==> src/rtl/vending_pkg.sv <==
// Shared vending-machine definitions: coin encodings, coin values and the
// change dispenser's state encoding.
package vending_pkg;

    localparam logic [1:0] PENNY   = 2'd0;
    localparam logic [1:0] NICKEL  = 2'd1;
    localparam logic [1:0] DIME    = 2'd2;
    localparam logic [1:0] QUARTER = 2'd3;

    localparam int PENNY_VAL   = 1;
    localparam int NICKEL_VAL  = 5;
    localparam int DIME_VAL    = 10;
    localparam int QUARTER_VAL = 25;

    typedef enum logic [1:0] {
        ST_IDLE     = 2'd0,
        ST_DISPENSE = 2'd1,
        ST_DONE     = 2'd2,
        ST_JAM      = 2'd3
    } dispState_t;

endpackage

==> src/rtl/coin_selector.sv <==
// Greedy denomination picker: the largest coin not exceeding the amount
// still owed, together with its value in cents.
module coin_selector
    import vending_pkg::*;
#(
    parameter int CREDIT_W = 8
) (
    input  logic [CREDIT_W-1:0] remaining,
    output logic [1:0]          coinType,
    output logic [CREDIT_W-1:0] coinValue
);

    always_comb begin
        coinType  = PENNY;
        coinValue = CREDIT_W'(PENNY_VAL);
        if (remaining >= CREDIT_W'(QUARTER_VAL)) begin
            coinType  = QUARTER;
            coinValue = CREDIT_W'(QUARTER_VAL);
        end else if (remaining >= CREDIT_W'(DIME_VAL)) begin
            coinType  = DIME;
            coinValue = CREDIT_W'(DIME_VAL);
        end else if (remaining >= CREDIT_W'(NICKEL_VAL)) begin
            coinType  = NICKEL;
            coinValue = CREDIT_W'(NICKEL_VAL);
        end
    end

endmodule

==> src/rtl/change_dispenser.sv <==
// Coin-return engine: latches the credit, clears the piggy bank, then pays the
// amount out one coin per handshake, declaring a jam if the ejector stalls.
module change_dispenser
    import vending_pkg::*;
#(
    parameter int CREDIT_W = 8,
    parameter int TIMEOUT  = 1000,
    parameter int CNT_W    = 4
) (
    input  logic                clk,
    input  logic                reset,
    input  logic                returnReq,
    input  logic [CREDIT_W-1:0] credit,
    input  logic                coinReady,
    output logic                creditClear,
    output logic                coinValid,
    output logic [1:0]          coinType,
    output logic                busy,
    output logic [CNT_W-1:0]    coinCount,
    output logic                done,
    output logic                jam
);

    localparam int WAIT_W = (TIMEOUT > 1) ? $clog2(TIMEOUT) : 1;

    dispState_t          state, stateNext;
    logic [CREDIT_W-1:0] remaining, remainingNext;
    logic [CREDIT_W-1:0] coinValue;
    logic [CNT_W-1:0]    countNext;
    logic [WAIT_W-1:0]   waitCnt, waitNext;
    logic                clearNext;
    logic [1:0]          selType;
    logic [CREDIT_W-1:0] selValue;

    // Selecting from the next remaining lets coinType/coinValue be registered
    // alongside remaining, so they are always valid for the coin on offer.
    coin_selector #(
        .CREDIT_W (CREDIT_W)
    ) u_selector (
        .remaining (remainingNext),
        .coinType  (selType),
        .coinValue (selValue)
    );

    always_comb begin
        stateNext     = state;
        remainingNext = remaining;
        countNext     = coinCount;
        waitNext      = waitCnt;
        clearNext     = 1'b0;
        case (state)
            ST_IDLE: begin
                if (returnReq) begin
                    countNext = '0;
                    waitNext  = '0;
                    if (credit != '0) begin
                        remainingNext = credit;
                        clearNext     = 1'b1;
                        stateNext     = ST_DISPENSE;
                    end else begin
                        stateNext = ST_DONE;
                    end
                end
            end
            ST_DISPENSE: begin
                // coinValid is always high here, so coinReady alone marks a transfer
                if (coinReady) begin
                    remainingNext = remaining - coinValue;
                    countNext     = coinCount + 1'b1;
                    waitNext      = '0;
                    if (remainingNext == '0) begin
                        stateNext = ST_DONE;
                    end
                end else if (waitCnt == WAIT_W'(TIMEOUT - 1)) begin
                    stateNext = ST_JAM;
                end else begin
                    waitNext = waitCnt + 1'b1;
                end
            end
            ST_DONE: begin
                stateNext = ST_IDLE;
            end
            ST_JAM: begin
                stateNext = ST_JAM;
            end
            default: begin
                stateNext = ST_IDLE;
            end
        endcase
    end

    always_ff @(posedge clk or negedge reset) begin
        if (!reset) begin
            state       <= ST_IDLE;
            remaining   <= '0;
            coinValue   <= '0;
            coinCount   <= '0;
            waitCnt     <= '0;
            creditClear <= 1'b0;
            coinValid   <= 1'b0;
            coinType    <= PENNY;
            busy        <= 1'b0;
            done        <= 1'b0;
            jam         <= 1'b0;
        end else begin
            state       <= stateNext;
            remaining   <= remainingNext;
            coinValue   <= selValue;
            coinCount   <= countNext;
            waitCnt     <= waitNext;
            creditClear <= clearNext;
            coinValid   <= (stateNext == ST_DISPENSE);
            coinType    <= selType;
            busy        <= (stateNext != ST_IDLE);
            done        <= (stateNext == ST_DONE);
            jam         <= (stateNext == ST_JAM);
        end
    end

endmodule
==> config.mk <==
export PLATFORM = ihp-sg13g2
export DESIGN_NAME = change_dispenser
export DESIGN_NICKNAME = d
export VERILOG_FILES = /design/src/rtl/vending_pkg.sv /design/src/rtl/coin_selector.sv /design/src/rtl/change_dispenser.sv
export SDC_FILE = /design/constraint.sdc
export NUM_CORES = 1
export LEC_CHECK = 0
export BUFFER_PORTS_ARGS = -buffer_cell sg13g2_buf_4
export CORE_MARGIN = 17
export CORE_UTILIZATION = 45
export DETAILED_ROUTE_END_ITERATION = 8
export PLACE_DENSITY = 0.65
export SYNTH_ARGS = -nofsm -noshare
export SYNTH_HDL_FRONTEND = slang
export SYNTH_SLANG_ARGS = --single-unit
==> constraint.sdc <==
create_clock -name clk -period 2.5 [get_ports clk]
set_input_delay 0.125 -clock clk [delete_from_list [all_inputs] [get_ports clk]]
set_output_delay 0.125 -clock clk [all_outputs]
set_load 0.1 [all_outputs]
# ---- After elaboration in Yosys (flattened, before gate mapping)
# Cells that the tools add are included.
dict set report totals {
  regBits 39
  latch_bits 0
  mem_bits_rw 0
  mem_bits_ro 0
  n_memories 0
}
dict set report op_classes {
  addsub 3
  mul 0
  div 0
  order_cmp 3
  eq_ne 10
  shifts 0
  muxes 26
  n_bitwise 0
  n_reduce_logical 7
}
# operator count
set ops {}
lappend ops {{$mux 8} 5}
lappend ops {{$mux 10} 3}
lappend ops {{$pmux 10 s2} 1}
lappend ops {{$pmux 8 s2} 1}
lappend ops {{$mux 2} 7}
lappend ops {{$add 10x1->10 const B} 1}
lappend ops {{$eq 10x10->1 const B} 1}
lappend ops {{$eq 2x2->1 const B} 4}
lappend ops {{$ge 8x3->1 const B} 1}
lappend ops {{$ge 8x4->1 const B} 1}
lappend ops {{$ge 8x5->1 const B} 1}
lappend ops {{$logic_not 8->1} 1}
lappend ops {{$mux 4} 2}
lappend ops {{$pmux 2 s4} 1}
lappend ops {{$pmux 4 s2} 1}
lappend ops {{$reduce_bool 8->1} 1}
lappend ops {{$sub 8x8->8} 1}
lappend ops {{$reduce_and 3->1} 2}
lappend ops {{$add 4x1->4 const B} 1}
lappend ops {{$eq 2x1->1 const B} 2}
lappend ops {{$mux 1} 4}
lappend ops {{$ne 2x2->1 const B} 2}
lappend ops {{$reduce_bool 2->1} 2}
lappend ops {{$mux 3} 1}
lappend ops {{2 further kinds} 2}

# ---- Longest topological paths before layout
dict set report depth {
  word_depth 8
  mapped_depth 9
}

# ---- Modules after synthesis
# From an unflattened synthesis, not the netlist that was laid out.
dict set report hier_totals {
  hier_cells 277
  hier_area_um2 4167.3
}
# mod instances cells_per_inst area_per_inst_um2 seq_area_each_um2
set modules_own_cells {}
lappend modules_own_cells {change_dispenser 1 251 3922.4 1910.6}
lappend modules_own_cells {coin_selector 1 26 244.9 0.0}

# ---- Worst setup path before layout
# OpenSTA, ideal clock, no wires.
dict set report synth_path {
  kind {flip-flop to flip-flop}
  startpoint {reg coinValue[1]}
  endpoint {reg coinValue[1]}
  arrival_ns 1.432
  required_time_ns 2.383
  setup_slack_ns 0.951
  stages_incl_launch_ff 9
  period_less_slack_ns 1.549
  path_cell_list {dfrbpq_1 nand3b_1 nor2b_1 a221oi_1 nor2_2 or4_1 a221oi_1 nor4_2 and2_1}
}
dict set report synth_via {
  elab_chain_len 6
  word_cells_on_any_way 7
  cone_classes {add/sub: 1; order compare: 2; mux: 4}
}
# element line
set synth_lines {}
lappend synth_lines {{start, declared} change_dispenser.sv:28} ;# logic [CREDIT_W-1:0] coinValue;
lappend synth_lines {{start signal, assigned} change_dispenser.sv:108} ;# coinValue <= selValue;
lappend synth_lines {{$sub 8x8->8 (*)} change_dispenser.sv:68} ;# remainingNext = remaining - coinValue;
lappend synth_lines {{$mux 8 (*)} change_dispenser.sv:67} ;# if (coinReady) begin
lappend synth_lines {{$pmux 8 s2 (*)} change_dispenser.sv:51} ;# case (state)
lappend synth_lines {{$ge 8x4->1} coin_selector.sv:19} ;# end else if (remaining >= CREDIT_W'(DIME_VAL)) begin
lappend synth_lines {{$mux 8} coin_selector.sv:19}
lappend synth_lines {{$mux 8 (*)} coin_selector.sv:16} ;# if (remaining >= CREDIT_W'(QUARTER_VAL)) begin
lappend synth_lines {{named net selValue[1]} change_dispenser.sv:33} ;# logic [CREDIT_W-1:0] selValue;
# The timed path passes the listed nets; every way through them passes the cells marked *.
# A chain may end at the register's enable or synchronous reset.

# ---- Worst setup path in the final report
# Same ends and word-level chain as after synthesis.

==> results.py <==
metrics = {
    "finish": {
        "fillers": 462,
        "fin_nets": 295,
        "final_area_um2": 4250,
        "drive_above_1_share_pct": 13.3,
        "area_growth_pct": 12.8,
        "n_antenna_cell": 0,
    },
    "run": {
        "cap_violations": 0,
    },
    "setup_path": {
        "cp-startpoint": "coinValue[1]",
        "worstPathRequired_ns": 2.61,
        "cp-start-kind": "flop",
        "endpoint_kind": "flop",
        "crit_arrival_ns": 1.95,
        "reg2reg_from": "coinValue[1]",
        "worstReg2RegEnd": "coinValue[1]",
        "cp_max_fo": 6,
        "path_class": "flop to flop",
        "rrSetupSlack_ns": 0.66,
        "ff2ff_path_depth": 8,
    },
    "timing": {
        "slew_headroom_pct": 85.4,
        "slew_violations": 0,
        "finalCritPeriodShare_pct": 73.6,
        "tightest_slew_ns": 0.366,
        "holdWs_ns": 0.0950,
        "setup_viol_count_final": 0,
        "setup_ws_ns": 0.659,
        "hold_viol": 0,
        "fmax_ghz": 0.543,
        "min_period_ns": 1.84,
        "finClkSkew_ns": 0.00657,
        "tns_ns": 0,
        "rsz0062_at_grt": "false",
        "drv_fanout": 0,
    },
    "floorplanning": {
        "tap_cells": 0,
        "start_util_pct": 47.7,
        "pin_count": 23,
        "rows": 23,
        "dieArea_um2": 15700,
        "die_w_um": 125,
        "die_y_um": 125,
        "core-area_um2": 7890,
    },
    "clock_tree": {
        "cts_made_buffers": 9,
        "cts-root-buf": "buf_4",
        "cts.sink_count": 35,
        "postCtsSetupBuffers": 0,
        "ctsHoldBuffers": 0,
        "cts_buffer_depth": 2,
        "cts_resized": 0,
        "insertion_delay_ns": 0.23,
        "cts_tree": "built",
        "clkTransAtPathRegs_ns": 0.04,
        "cts_max_level": 3,
    },
    "logic_synthesis": {
        "syn_nets": 258,
        "yosysUniqueCellTypes": 32,
        "synth.area.top_cells": "dfrbpq_1 (46%), nand2_1 (4.4%), o21ai_1 (4.1%)",
        "ys_seq_elements": 35,
        "yosys_warnings": 1,
        "yosysSeqAreaShare_pct": 45.5,
        "synth_area_per_cell_um2": 15.3,
        "yosysTopAreaCellShare_pct": 45.5,
        "ys.flop_type": "dfrbpq_1",
        "synthCells": 246,
        "synth_top_cell_by_area": "dfrbpq_1",
        "syn_area_um2": 3760,
    },
    "detailed_routing": {
        "vias_per_cell": 6.35,
        "wirelength_metal2_um": 3900,
        "wire_per_inst_um": 23.6,
        "drt_iter0_markers": 120,
        "wl_metal3_um": 2620,
        "remaining_drc_errors": 0,
        "vias": 1816,
        "first_pass_iters": 4,
        "wl_metal4_um": 233,
        "antenna_left": 0,
        "wl_um": 6750,
    },
    "global_routing": {
        "grt_pass1_wl_um": 11200,
        "grt_pass1_vias": 1764,
        "grt_usage_pct": 6.44,
        "grt-ovfl-total": 0,
        "grt_max_degree": 9,
        "antenna_found_initial": 0,
    },
    "place": {
        "post-place-ws_ns": 0.699,
        "io_buffers": 22,
        "dpl.hpwl_um": 5230,
        "place_congestion": 0.456,
        "dpl-instance-area_um2": 4090,
    },
    "power": {
        "power.density_nw_per_um2": 272,
        "p_leak_nw": 245,
        "vdd_drop_max_mv": 2.75,
    },
    "outcome": {
        "outcome": "completed",
    },
    "hold_path": {
        "hold_path_class": "input pin to asynchronous set/reset pin",
    },
}
## cells in the mapped netlist, drive strengths merged (7+ instances only)
library cell  instances
nor3                  7
nand3b                7
nand2b                7
o21ai                17
nand3                11
a21o                  8
and2                  8
nor2b                 9
a22oi                 7
nor2                 22
a21oi                15
nand2                23
a221oi                9
dfrbpq               35
inv                  20
## registers in the layout, summed over array words and instances, names as in the netlist, 2 cells and up
name,flops
coinCount,4
coinValue,5
remaining,8
state,2
waitCnt,10
## power breakdown
| group | total (mW) | switching (mW) | internal (mW) |
|---|---|---|---|
| sequential | 0.772 | 0.0144 | 0.758 |
| combinational | 0.112 | 0.0666 | 0.0448 |
| clock | 0.273 | 0.136 | 0.138 |
| total | 1.16 | 0.217 | 0.940 |
## layout make-up
cell class	count	area (µm²)	area share (%)
Sequential cell	35	1710	40.4
Clock inverter	5	27.2	0.641
Multi-Input combinational cell	186	1880	44.3
Clock buffer	9	131	3.08
Inverter	20	111	2.61
Timing Repair Buffer	31	385	9.06
## per-stage QoR
| stage | util (%) | power (mW) | cells |
|---|---|---|---|
| CTS | 53.9 | 1.17 | 286 |
| global route | 53.9 | 1.21 | 286 |
| finish | 53.9 | 1.16 | 286 |
| detailed placement | 51.9 | 0.892 | 272 |
| global placement | 51.9 | 0.892 | 272 |
| floorplan | - | 0.851 | 246 |
## per-layer routing
layer   up-vias  share of wire (%)  GRT usage, %
Metal5        -                  0             0
Metal4        0                3.5             0
Metal3       42                 39          8.82
Metal2      807                 58          18.1
Metal1      967                  -             -
## critical path, stage by stage, from the launching register on
cell,delay (ns)
dfrbpq_1,0.25
nand3b_1,0.20
nor2b_1,0.14
a221oi_1,0.33
nor2_2,0.16
o21ai_1,0.12
a221oi_1,0.13
nor4_2,0.27
and2_1,0.14
## cells in the final DEF (no fill, tap or decap), types with 7 or more instances in the layout
cell / netlist / final
dfrbpq_1: 35 / 35
a22oi_1: 7 / 7
buf_1: 1 / 9
o21ai_1: 17 / 17
nor2_1: 21 / 21
and2_1: 8 / 8
nand3b_1: 7 / 7
nand2_1: 23 / 23
a221oi_1: 9 / 9
buf_4: 3 / 31
nor3_1: 7 / 7
a21o_1: 8 / 8
nand3_1: 11 / 11
a21oi_1: 14 / 14
nand2b_1: 7 / 7
inv_1: 19 / 24
## worst max path at each step
stage | cells after the start | end
6_report | 8 | coinValue[1]
5_1_grt | 8 | coinValue[1]
4_1_cts | 8 | coinValue[1]
3_5_place_dp | 8 | coinValue[1]
3_3_place_gp | 8 | coinValue[1]
2_1_floorplan | 8 | coinValue[1]
## cell families after synthesis
kind of cell	share of synthesized area (%)
simple gates	28.7
compound gates	16.0
flops	45.5
buf+inv	4.53
xor+xnor	4.24
mux	0.964
(Power assumes the default switching activity.)
